## src/rtl/dcache_refill_ctrl.sv

```systemverilog
// Data-cache refill controller: optional dirty-victim writeback, then line read and refill.
// Optional watchdog under `DCACHE_TIMEOUT_EN` (adds refill_err and TIMEOUT_CYCLES counter).
`ifndef MEM_ADDRESS_LEN
`define MEM_ADDRESS_LEN 32
`endif
`ifndef MEM_LINE_WIDTH
`define MEM_LINE_WIDTH 128
`endif

module dcache_refill_ctrl #(
    parameter int ADDR_W         = `MEM_ADDRESS_LEN,
    parameter int LINE_W         = `MEM_LINE_WIDTH,
    parameter int TIMEOUT_CYCLES = 64
) (
    input  logic              clk,
    input  logic              reset,
    input  logic              miss_req,
    input  logic [ADDR_W-1:0] miss_addr,
    input  logic              evict_dirty,
    input  logic [ADDR_W-1:0] evict_addr,
    input  logic [LINE_W-1:0] evict_data,
    output logic              refill_valid,
    output logic [ADDR_W-1:0] refill_addr,
    output logic [LINE_W-1:0] refill_data,
    output logic              busy,
`ifdef DCACHE_TIMEOUT_EN
    output logic              refill_err,
`endif
    output logic              from_dcache,
    output logic              is_write,
    output logic [ADDR_W-1:0] addr_dcache,
    output logic [ADDR_W-1:0] write_addr,
    output logic [LINE_W-1:0] data_from_cache,
    input  logic [LINE_W-1:0] data_to_cache,
    input  logic              read_ready_for_dcache,
    input  logic              written_data_ack
);

    typedef enum logic [1:0] {IDLE, WB, RD, DONE} state_t;

    state_t            state_q, state_d;
    logic [ADDR_W-1:0] miss_addr_q, miss_addr_d;
    logic [ADDR_W-1:0] evict_addr_q, evict_addr_d;
    logic [LINE_W-1:0] evict_data_q, evict_data_d;
    logic              capture;

`ifdef DCACHE_TIMEOUT_EN
    localparam int CNT_W = $clog2(TIMEOUT_CYCLES + 1);
    logic [CNT_W-1:0] cnt_q, cnt_d;
    logic             timeout;
`endif

    always_comb begin
        state_d      = state_q;
        miss_addr_d  = miss_addr_q;
        evict_addr_d = evict_addr_q;
        evict_data_d = evict_data_q;
        capture      = 1'b0;
        // Responses that do not belong to the current phase simply fall through.
        case (state_q)
            IDLE: if (miss_req) begin
                miss_addr_d  = miss_addr;
                evict_addr_d = evict_addr;
                evict_data_d = evict_data;
                state_d      = evict_dirty ? WB : RD;
            end
            WB:   if (written_data_ack) state_d = RD;
            RD:   if (read_ready_for_dcache) begin
                state_d = DONE;
                capture = 1'b1;
            end
            DONE:    state_d = IDLE;
            default: state_d = IDLE;
        endcase
`ifdef DCACHE_TIMEOUT_EN
        timeout = 1'b0;
        cnt_d   = cnt_q;
        // A response on the final cycle wins over the watchdog.
        if (state_d != state_q) begin
            cnt_d = '0;
        end else if (state_q == WB || state_q == RD) begin
            if (cnt_q == CNT_W'(TIMEOUT_CYCLES - 1)) begin
                timeout = 1'b1;
                state_d = IDLE;
                cnt_d   = '0;
            end else begin
                cnt_d = cnt_q + CNT_W'(1);
            end
        end
`endif
    end

    always_ff @(posedge clk) begin
        if (reset) begin
            state_q         <= IDLE;
            miss_addr_q     <= '0;
            evict_addr_q    <= '0;
            evict_data_q    <= '0;
            from_dcache     <= 1'b0;
            is_write        <= 1'b0;
            addr_dcache     <= '0;
            write_addr      <= '0;
            data_from_cache <= '0;
            refill_valid    <= 1'b0;
            refill_addr     <= '0;
            refill_data     <= '0;
            busy            <= 1'b0;
`ifdef DCACHE_TIMEOUT_EN
            cnt_q           <= '0;
            refill_err      <= 1'b0;
`endif
        end else begin
            state_q         <= state_d;
            miss_addr_q     <= miss_addr_d;
            evict_addr_q    <= evict_addr_d;
            evict_data_q    <= evict_data_d;
            // Outputs are decoded from next state so they are registered yet cycle-aligned.
            from_dcache     <= (state_d == WB) || (state_d == RD);
            is_write        <= state_d == WB;
            addr_dcache     <= (state_d == RD) ? miss_addr_d : '0;
            write_addr      <= (state_d == WB) ? evict_addr_d : '0;
            data_from_cache <= (state_d == WB) ? evict_data_d : '0;
            refill_valid    <= state_d == DONE;
            refill_addr     <= (state_d == DONE) ? miss_addr_d : '0;
            if (capture) refill_data <= data_to_cache;
            busy            <= state_d != IDLE;
`ifdef DCACHE_TIMEOUT_EN
            cnt_q           <= cnt_d;
            refill_err      <= timeout;
`endif
        end
    end

endmodule
```

## config.mk

```make
export PLATFORM = ihp-sg13g2
export DESIGN_NAME = dcache_refill_ctrl
export DESIGN_NICKNAME = d
export VERILOG_FILES = /design/src/rtl/dcache_refill_ctrl.sv
export SDC_FILE = /design/constraint.sdc
export NUM_CORES = 1
export LEC_CHECK = 0
export ABC_AREA = 0
export BUFFER_PORTS_ARGS = -buffer_cell sg13g2_buf_2
export CORE_MARGIN = 22
export CORE_UTILIZATION = 52
export DETAILED_ROUTE_END_ITERATION = 7
export GPL_ROUTABILITY_DRIVEN = 0
export GPL_TIMING_DRIVEN = 0
export PLACE_DENSITY_LB_ADDON = 0.2
export SYNTH_ARGS = -nofsm -noshare
export SYNTH_HDL_FRONTEND = slang
export SYNTH_SLANG_ARGS = --single-unit
```

## constraint.sdc

```tcl
create_clock -name clk -period 1.4 [get_ports clk]
set_input_delay 0.14 -clock clk [delete_from_list [all_inputs] [get_ports clk]]
set_output_delay 0.14 -clock clk [all_outputs]
set_load 0.03 [all_outputs]
```

======== After elaboration in Yosys (flattened, before gate mapping) ========
Cells that the tools add are included.
operators by class
  muxes and demuxes ....................... 13
  eq/ne operators ......................... 6
  reductions and logical operators ........ 6
  bitwise operators ....................... 3
operators by type and width
  operator            count
  $mux 128            2
  $mux 32             4
  $eq 2x2->1 const B  4
  $mux 2              4
  $pmux 2 s4          1
  $reduce_or 2->1     3
  $eq 2x1->1 const B  2
  $not 1->1           3
  $logic_not 2->1     1
  $mux 1              2
  $reduce_bool 2->1   1
  $logic_or 1x1->1    1
storage, ports and cells
  word-level logic and storage cells ...... 41
  output and inout bits ................... 356
  input port bits ......................... 326
  bits in registers ....................... 550

======== Depth between registers and ports, before layout ========
Gate-level depths: netlist (run 1).
  depth after elaboration ................. 6
  gate-level depth with buffers ........... 8
  mapped depth without buffers ............ 4

======== Worst setup path after synthesis (run 1) ========
Ideal clock, no wire load.
  path kind ............................... reg2reg
  start ................................... register state_q[0]
  end ..................................... register addr_dcache[2]
  clock period less this slack ............ 0.989 ns
  data arrival time ....................... 0.873 ns
  library setup time ...................... 0.116 ns
  buffers on the path ..................... 4
  required time ........................... 1.284 ns
  setup slack ............................. 0.411 ns
  cell stages (with the launch flop) ...... 9
  cell sequence ........................... dfrbpq_1 -> buf_8 -> nand3b_1 -> a21oi_1 -> buf_4 -> a221oi_1 -> buf_4 -> buf_8 -> and2_1
on the way
  longest elaborated chain between the ends .. 5
  elaborated cells between the ends (all ways) .. 12
  those cells by class .................... eq/ne (4); mux (5); bitwise (1); reduce/logical (2)
RTL lines
  what                                      RTL line  source
  start, declared                           41        state_t state_q, state_d;
  start signal, assigned                    113       state_q <= state_d;
  $eq 2x2->1, or another cell as far along  60        case (state_q)
  $pmux 2 s4                                60
  $eq 2x2->1                                120       addr_dcache <= (state_d == RD) ? miss_addr_d : '0;
  $not 1->1 (no line)                       --
  $reduce_or 2->1 (no line)                 --
  end signal, assigned                      120
  end, declared                             31        output logic [ADDR_W-1:0] addr_dcache,
Several ways; a longest one is shown, not always the timed one.
A chain may end at the register's enable or synchronous reset.

======== Worst setup path after layout (run 1) ========
  start ................................... register state_q[1]
  end ..................................... register data_from_cache[105]
on the way
  longest elaborated chain between the ends .. 5
  elaborated cells between the ends (all ways) .. 12
  those cells by class .................... eq/ne (4); mux (5); bitwise (1); reduce/logical (2)
RTL lines
  what                                      RTL line  source
  $eq 2x2->1, or another cell as far along  60
  $pmux 2 s4                                60
  $eq 2x1->1                                122       data_from_cache <= (state_d == WB) ? evict_data_d : '0;
  $not 1->1 (no line)                       --
  $reduce_or 2->1 (no line)                 --
  end signal, assigned                      122
  end, declared                             33        output logic [LINE_W-1:0] data_from_cache,
Several ways; a longest one is shown, not always the timed one.

==> results of run 1 <==
[layer usage]
layer | GRT usage, % | up-vias | wire, um
Metal4 | 1.66 | 23 | 9100
Metal3 | 21.9 | 1095 | 49500
Metal2 | 39.7 | 9928 | 65300
Metal1 | - | 9867 | -
Metal5 | 0.0465 | - | 260
[cell type report]
class	instances	area, um2
plain buffers	167	2230
clock buffers	97	4380
clock inverters	1	7.26
fillers	2481	14100
inverters	4	34.5
multi-input cells	1175	10600
flip-flops and latches	550	26900
tie cells	550	3990
repair buffers	1167	12800
[where the power goes]
part / internal, mW / switching, mW / total, mW
clock: 10.0 / 4.93 / 14.9
combinational: 1.87 / 2.23 / 4.10
sequential: 22.3 / 0.185 / 22.4
[metrics by stage]
step / cell area [um2] / hold WS (ns)
CTS: 60700 / 0.000323
global route: 61000 / 0.00144
detailed placement: 51000 / 0.290
finish: 61000 / 0.0422
floorplan: 43700 / 0.246
global placement: 49900 / 0.285
[how the worst max path moves through the flow]
stage,start,end,depth (start not counted)
2_1_floorplan,state_q[0],addr_dcache[2],8
3_3_place_gp,state_q[0],addr_dcache[2],8
3_5_place_dp,miss_req,data_from_cache[112],11
4_1_cts,state_q[1],refill_data[117],10
5_1_grt,state_q[0],data_from_cache[105],10
6_report,state_q[1],data_from_cache[105],10
[cells in the final DEF, fill, tap and decap left out, drive strengths merged, types with 4 or more instances in the layout]
master,n
buf,1113
tiehi,550
dfrbpq,550
dlygate4sd3,317
a21oi,292
nand2,259
and2,257
o21ai,162
nand3,160
mux2,32
inv,5
nor2,4
[worst max-delay path, stage by stage (launching register included)]
cell and delay, ns:
dfrbpq_1 0.18, buf_8 0.08, nor2_2 0.07, buf_8 0.10
buf_8 0.09, buf_8 0.11, buf_8 0.09, buf_2 0.12
nand3_1 0.12, a21oi_1 0.17, and2_1 0.14
[timing repair]
action	in CTS	in global routing
pin swaps	1	8
endpoints found under the hold margin	478	0
hold buffers	318	0
setup endpoints to repair	306	237
setup buffers	3	8
resized for setup	42	51
[cell families (layout without fill, tap and decap cells)]
group,Yosys count,after routing,share of synthesized area (%)
DFF,550,550,67.9
buffers and inverters,171,1436,5.64
other,1,550,0.0183
and+or+nand+nor,687,687,14.6
muxes,32,32,1.46
AOI/OAI and AO/OA,456,456,10.4
[sequential cells by signal, summed over array words and instances, names as in the netlist]
name	count
is_write	1
refill_addr	32
evict_data_q	128
data_from_cache	128
miss_addr_q	32
evict_addr_q	32
from_dcache	1
addr_dcache	32
busy	1
refill_valid	1
state_q	2
write_addr	32
refill_data	128
==> out/qor.yml, run 1 <==
clockRootBuffer: "buf_8"
die_h_um: 320
fin_util_pct: 81.2
min-delay-start: "miss_addr[27]"
max-cap-violations: 0
netlist_top_cells_count: "dfrbpq_1, a21oi_1, and2_1, nand2_1, o21ai_1"
placedCellCount: 3284
grt_pass1_wl_um: 177000
htreeDepth: 4
clkTransAtPathRegs_ns: 0.03
via_per_inst: 5.64
hold_depth: 3
path_max_fanout: 8
grt_max_degree: 17
clk_latency_ns: 0.41
powerDensity_nw_per_um2: 680
yosys.area.top_type_share_pct: 67.9
cts_max_path_buffers: 3
rows: 72
synth_top_cell_by_area: "dfrbpq_1"
synthesis.area_um2: 39700
holdPathEnd: "addr_dcache[27]"
min_period_ns: 1.39
place_hpwl_um: 83800
avgSynthCellArea_um2: 20.9
drtAntennaViolNets: 0
setup_viol_count_final: 0
synth_cell_types: 25
startpoint_type: "flip-flop"
drv_fanout: 1
synth_area_leaders: "dfrbpq_1, a21oi_1, and2_1"
fin_crit_sh_pct: 99.2
diodes: 0
final_cells: 3711
hold_viol_final: 0
worst-slew-pin-transition_ns: 0.333
grt_pass1_vias: 21100
ys_ff_latch: 550
ir_drop_uv: 12800
relSlewSlack_pct: 86.7
cts_buffers: 86
status: "complete, but fails checks"
ys.flop_type: "dfrbpq_1"
setup_tns_ns: 0
crit_type: "flip-flop to flip-flop"
clock-sinks: 550
drive_above_1_share_pct: 26.4
setup_ws_ns: 0.0118
synth_cells: 1897
syn_to_final_growth_pct: 53.7
end_kind: "flip-flop"
grt_use_total_pct: 15.3
boundaryPins: 682
portBuffers: 680
vias: 20900
core_um2: 75100
pre_cts_slack_ns: -0.484
fin_worst_skew_ns: 0.00973
die_w_um: 320
drt_iter0_drc: 1469
fmax_mhz: 720
hold_class: "input port to flip-flop"
arrival_ns: 1.68
ff2ff_path_depth: 10
drt-total-wl_um: 124000
worstReg2RegEnd: "data_from_cache[105]"
crit_required_ns: 1.69
r2r_start: "state_q[1]"
wl_per_cell_um: 33.5
start_util_pct: 52.8
power.total_mw: 41.5
synth.most_common_cell: "dfrbpq_1"
antenna_found_initial: 0
slew_violations: 0
tapCellCount: 0
p_leak_nw: 1500
cts_tree: "built"
seq_area_frac_synth_pct: 67.9
violations: "fanout limit"
drc: 0
r2r_setup_slack_ns: 0.01
grt_overflow: 0
die_area_um2: 103000
yosysWarnings: 1
dr.pass1.iters: 5
final_nets: 4027
(Power assumes the default switching activity.)
==> run 2: changes to the inputs <==
Settings changed: HOLD_SLACK_MARGIN set to 0.15.
==> out/qor.yml, run 2 (synthesized netlist as in run 1, its figures left out) <==
reg_top3: "data_from_cache x128, evict_data_q x128, refill_data x128"  # unchanged
drive_above_1_share_pct: 26.4  # about the same
grt_use_metal4_pct: 1.58  # was 1.66%
core_um2: 75100  # unchanged
powerDensity_nw_per_um2: 678  # was 680 nW/um2
use_metal2_pct: 39.9  # was 39.7%
seq_area_um2: 26900  # about the same
die_area_um2: 103000  # unchanged
setup_viol_count_final: 1  # was 0
htreeDepth: 4  # unchanged
syn_to_final_growth_pct: 54.4  # was 53.7%
die_h_um: 320  # unchanged
diodes: 0  # unchanged
crit_top_cell: "buf_8"  # unchanged
boundaryPins: 682  # unchanged
grt_use_total_pct: 15.3  # about the same
die_w_um: 320  # unchanged
startpoint_type: "flip-flop"  # unchanged
path_max_fanout: 8  # unchanged
tapCellCount: 0  # unchanged
cp_cell_sequence: "buf_8, nor2_2, buf_8, buf_8, buf_8, buf_8, buf_2, nand3_1, a21oi_1, and2_1"  # unchanged
arrival_ns: 1.70  # was 1.68 ns
clockRootBuffer: "buf_8"  # unchanged
final_cells: 3727  # was 3711
layout_commonest_cell: "buf_2"  # unchanged
max-cap-violations: 0  # unchanged
fmax_mhz: 710  # was 720 MHz
fin_crit_sh_pct: 101  # was 99.2%
rows: 72  # unchanged
busiest_layer: "Metal2"  # unchanged
clock-sinks: 550  # unchanged
grt_overflow: 0  # unchanged
cp_slowest_cell: "dfrbpq_1"  # unchanged
violations: "fanout limit, setup timing"  # was fanout limit
hold_viol_final: 0  # unchanged
multi_input_area_um2: 10600  # about the same
final_cell_mix: "buf_2, dfrbpq_1, tiehi, dlygate4sd3_1, a21oi_1"  # was buf_2, tiehi, dfrbpq_1, dlygate4sd3_1, a21oi_1
fillers: 2476  # was 2481
via_per_inst: 5.67  # was 5.64
worst-slew-pin-transition_ns: 0.278  # was 0.333 ns
place_hpwl_um: 83800  # unchanged
drtAntennaViolNets: 0  # unchanged
crit_type: "flip-flop to flip-flop"  # unchanged
status: "complete, but fails checks"  # unchanged
crit_required_ns: 1.69  # about the same
grt_pass1_vias: 21100  # about the same
min_period_ns: 1.41  # was 1.39 ns
stdcell_area_um2: 61300  # was 61000 um2
ir_drop_uv: 13200  # was 12800 uV
grt_pass1_wl_um: 178000  # was 177000 um
portBuffers: 680  # unchanged
relSlewSlack_pct: 88.9  # was 86.7%
end_kind: "flip-flop"  # unchanged
place_area_um2: 51000  # unchanged
start_util_pct: 52.8  # unchanged
grt_max_degree: 17  # unchanged
slew_violations: 0  # unchanged
final_nets: 4043  # was 4027
antenna_found_initial: 0  # unchanged
drt_iter0_drc: 1489  # was 1469
placedCellCount: 3284  # unchanged
hold_class: "input port to flip-flop"  # unchanged
setup_ws_ns: -0.00854  # was 0.0118 ns
setup_tns_ns: -0.00854  # was 0 ns
p_leak_nw: 1490  # was 1500 nW
cts_max_path_buffers: 3  # unchanged
holdWs_ns: 0.147  # was 0.0422 ns
drt-total-wl_um: 126000  # was 124000 um
clkTransAtPathRegs_ns: 0.03  # about the same
use_metal3_pct: 21.9  # about the same
drv_fanout: 1  # unchanged
cts_tree: "built"  # unchanged
power.total_mw: 41.5  # about the same
pre_cts_slack_ns: -0.484  # unchanged
cp_slowest_stage_delay_ns: 0.18  # about the same
fin_util_pct: 81.6  # was 81.2%
wl_per_cell_um: 33.9  # was 33.5 um
dr.pass1.iters: 5  # unchanged
vias: 21100  # was 20900
clk_latency_ns: 0.41  # about the same
cts_buffers: 86  # unchanged
drc: 0  # unchanged
fin_worst_skew_ns: 0.00713  # was 0.00973 ns
==> run 2: changes by cell type in the layout (fill, tap and decap cells not counted), moves of 2 or more <==
cell           previous run  this run
buf_1                   160       154
buf_4                    13        16
a21oi_1                 279       277
dlygate4sd3_1           317       334
buf_2                   783       786
a21oi_2                  13        15
==> run 2: cell type report <==
cell class,count,share of cell area (%)
plain buffers,167,3.63
clock buffers,97,7.14
clock inverters,1,0.0118
inverters,4,0.0562
multi-input cells,1175,17.3
repair buffers,1183,21.4
tie cells,550,6.51
flip-flops and latches,550,44.0
==> run 2: timing repair <==
action	CTS	global route
resized for setup	42	58
pin swaps	1	9
gates cloned	0	0
endpoints found under the hold margin	549	0
setup endpoints to repair	306	236
setup buffers	3	7
hold buffers	337	0
==> run 2: power by group <==
part / switching, mW / internal, mW
Clock: 4.94 / 10.0
Combinational: 2.25 / 1.90
Sequential: 0.187 / 22.3
==> run 2: worst max-delay path, delay by kind of cell (launching register included) <==
family	cells	cell delay [ns]
buffers and inverters	6	0.60
and+or+nand+nor	3	0.32
AOI/OAI and AO/OA	1	0.18
DFF	1	0.18
==> run 2: path summary, 6_finish.rpt <==
kind / cells past startpoint / to / startpoint / slack, ns
setup / recovery: 10 / data_from_cache[105] / state_q[0] / -0.009
hold / removal: 5 / evict_data_q[3] / miss_req / 0.15
setup reg to reg: 10 / data_from_cache[105] / state_q[0] / -0.009
hold reg to reg: 2 / refill_data[37] / refill_data[37] / 0.29
==> run 2: routing by layer <==
metal   up-vias  routed length, um
Metal5        -                184
Metal4       32               9830
Metal3     1163              50300
Metal2    10000              66100
Metal1     9899                  -
==> run 3: changes to the inputs <==
Settings changed: CORE_UTILIZATION 52 to 50.
==> out/qor.yml, run 3 (synthesized netlist as in run 1, its figures left out) <==
drv_fanout: 1  # unchanged
start_util_pct: 50.5  # was 52.8%
clkTransAtPathRegs_ns: 0.03  # about the same
antenna_found_initial: 0  # unchanged
end_kind: "flip-flop"  # unchanged
max-cap-violations: 0  # unchanged
vias: 20400  # was 21100
die_area_um2: 106000  # was 103000 um2
crit_type: "flip-flop to flip-flop"  # unchanged
hold_class: "input port to flip-flop"  # unchanged
drtAntennaViolNets: 0  # unchanged
layout_commonest_cell: "buf_2"  # unchanged
cts_buffers: 86  # unchanged
tapCellCount: 0  # unchanged
wl_per_cell_um: 32.3  # was 33.9 um
fillers: 2862  # was 2476
fin_crit_sh_pct: 98.8  # was 101%
syn_to_final_growth_pct: 54.2  # was 54.4%
grt_pass1_vias: 20800  # was 21100
cts_tree: "built"  # unchanged
htreeDepth: 4  # unchanged
arrival_ns: 1.59  # was 1.70 ns
routed-wl-metal3_um: 50300  # about the same
cts_max_path_buffers: 3  # unchanged
slew_violations: 0  # unchanged
startpoint_type: "flip-flop"  # unchanged
via_per_inst: 5.48  # was 5.67
cp_slowest_stage_delay_ns: 0.18  # about the same
cp_slowest_cell: "dfrbpq_1"  # unchanged
grt_use_total_pct: 14.5  # was 15.3%
p_leak_nw: 1690  # was 1490 nW
portBuffers: 680  # unchanged
final_cell_mix: "buf_2, dfrbpq_1, tiehi, dlygate4sd3_1, a21oi_1"  # unchanged
wl_metal2_um: 62600  # was 66100 um
core_um2: 78700  # was 75100 um2
drt_iter0_drc: 1339  # was 1489
die_h_um: 326  # was 320 um
boundaryPins: 682  # unchanged
powerDensity_nw_per_um2: 677  # was 678 nW/um2
clock-sinks: 550  # unchanged
relSlewSlack_pct: 87.8  # was 88.9%
dr.pass1.iters: 5  # unchanged
crit_family: "buffers and inverters"  # unchanged
place_hpwl_um: 84200  # was 83800 um
crit_required_ns: 1.61  # was 1.69 ns
crit_buf_inv: 6  # unchanged
grt_overflow: 0  # unchanged
worst-slew-pin-transition_ns: 0.306  # was 0.278 ns
grt_max_degree: 17  # unchanged
setup_viol_count_final: 0  # was 1
hold_viol_final: 0  # unchanged
rows: 74  # was 72
ir_drop_uv: 15300  # was 13200 uV
path_max_fanout: 8  # unchanged
power.total_mw: 41.5  # about the same
cp_cell_sequence: "buf_8, or2_1, buf_4, buf_8, buf_8, buf_8, buf_4, o21ai_1, a21oi_2, and2_1"  # was buf_8, nor2_2, buf_8, buf_8, buf_8, buf_8, buf_2, nand3_1, a21oi_1, and2_1
status: "complete, but fails checks"  # unchanged
drc: 0  # unchanged
drive_above_1_share_pct: 26.2  # was 26.4%
pre_cts_slack_ns: -0.517  # was -0.484 ns
final_nets: 4045  # was 4043
diodes: 0  # unchanged
clk_latency_ns: 0.32  # was 0.41 ns
min_period_ns: 1.38  # was 1.41 ns
fmax_mhz: 723  # was 710 MHz
crit_top_cell: "buf_8"  # unchanged
fin_worst_skew_ns: 0.00633  # was 0.00713 ns
placedCellCount: 3284  # unchanged
final_cells: 3729  # was 3727
grt_pass1_wl_um: 173000  # was 178000 um
die_w_um: 326  # was 320 um
clockRootBuffer: "buf_16"  # was buf_8
dr_wl_metal4_um: 7400  # was 9830 um
reg_top3: "data_from_cache x128, evict_data_q x128, refill_data x128"  # unchanged
drt-total-wl_um: 120000  # was 126000 um
violations: "fanout limit"  # was fanout limit, setup timing
setup_ws_ns: 0.0172  # was -0.00854 ns
-- run 3: cell types whose count changed in the layout (fill, tap and decap cells not counted), moves of 2 or more --
cell	previous run	this run
nand2_2	4	2
buf_2	786	788
dlygate4sd3_1	334	329
a21oi_1	277	282
buf_4	16	13
nand2_1	255	257
a21oi_2	15	10
buf_1	154	162
-- run 3: worst paths after layout --
path | from | endpoint | slack, ns | depth (start not counted)
hold / removal | miss_req | evict_data_q[1] | 0.22 | 5
setup reg to reg | state_q[1] | data_from_cache[102] | 0.02 | 10
hold reg to reg | refill_data[46] | refill_data[46] | 0.30 | 2
setup / recovery | state_q[1] | data_from_cache[102] | 0.02 | 10
-- run 3: cell type report --
cell class | count | area, um2 | share of cell area, %
Sequential cell | 550 | 26900 | 44.0
Timing Repair Buffer | 1185 | 13100 | 21.4
Multi-Input combinational cell | 1175 | 10600 | 17.3
Clock buffer | 97 | 4400 | 7.19
Tie cell | 550 | 3990 | 6.52
Buffer | 167 | 2220 | 3.62
Inverter | 4 | 34.5 | 0.0563
Clock inverter | 1 | 7.26 | 0.0119
-- run 3: routing by layer --
layer   vias to the layer above  share of wire, %  track usage, %
Metal1                     9902                 -               -
Metal2                     9662                52            36.8
Metal3                      872                42            21.4
Metal4                        8               6.1            1.34
Metal5                        -             0.022               0
-- run 3: worst reg2reg max path, stage delays in order, from the launching register on --
cell	delay, ns
dfrbpq_1	0.18
buf_8	0.08
or2_1	0.11
buf_4	0.12
buf_8	0.10
buf_8	0.11
buf_8	0.09
buf_4	0.09
o21ai_1	0.17
a21oi_2	0.12
and2_1	0.10
-- run 3: stage by stage --
step	hold WS (ns)	area, um2	setup TNS [ns]	util, %
after floorplan	0.246	43700	0	-
after global placement	0.285	49900	0	63.4
after detailed placement	0.289	51000	-118.57	64.8
after CTS	0.192	61000	0	77.5
after global routing	0.209	61200	-0.238	77.8
final	0.221	61200	0	77.8
-- run 3: power breakdown --
group          internal, mW  switching (mW)
clock network          10.1            4.90
registers              22.3           0.175
logic                  1.89            2.20
-- run 3: what timing repair did --
item                                   4_1_cts  5_1_grt
endpoints found under the hold margin      549        0
gates resized for setup                     43       50
pin swaps                                    1        6
hold buffers                               331        0
setup endpoints to repair                  295      226
setup buffers                                3       14
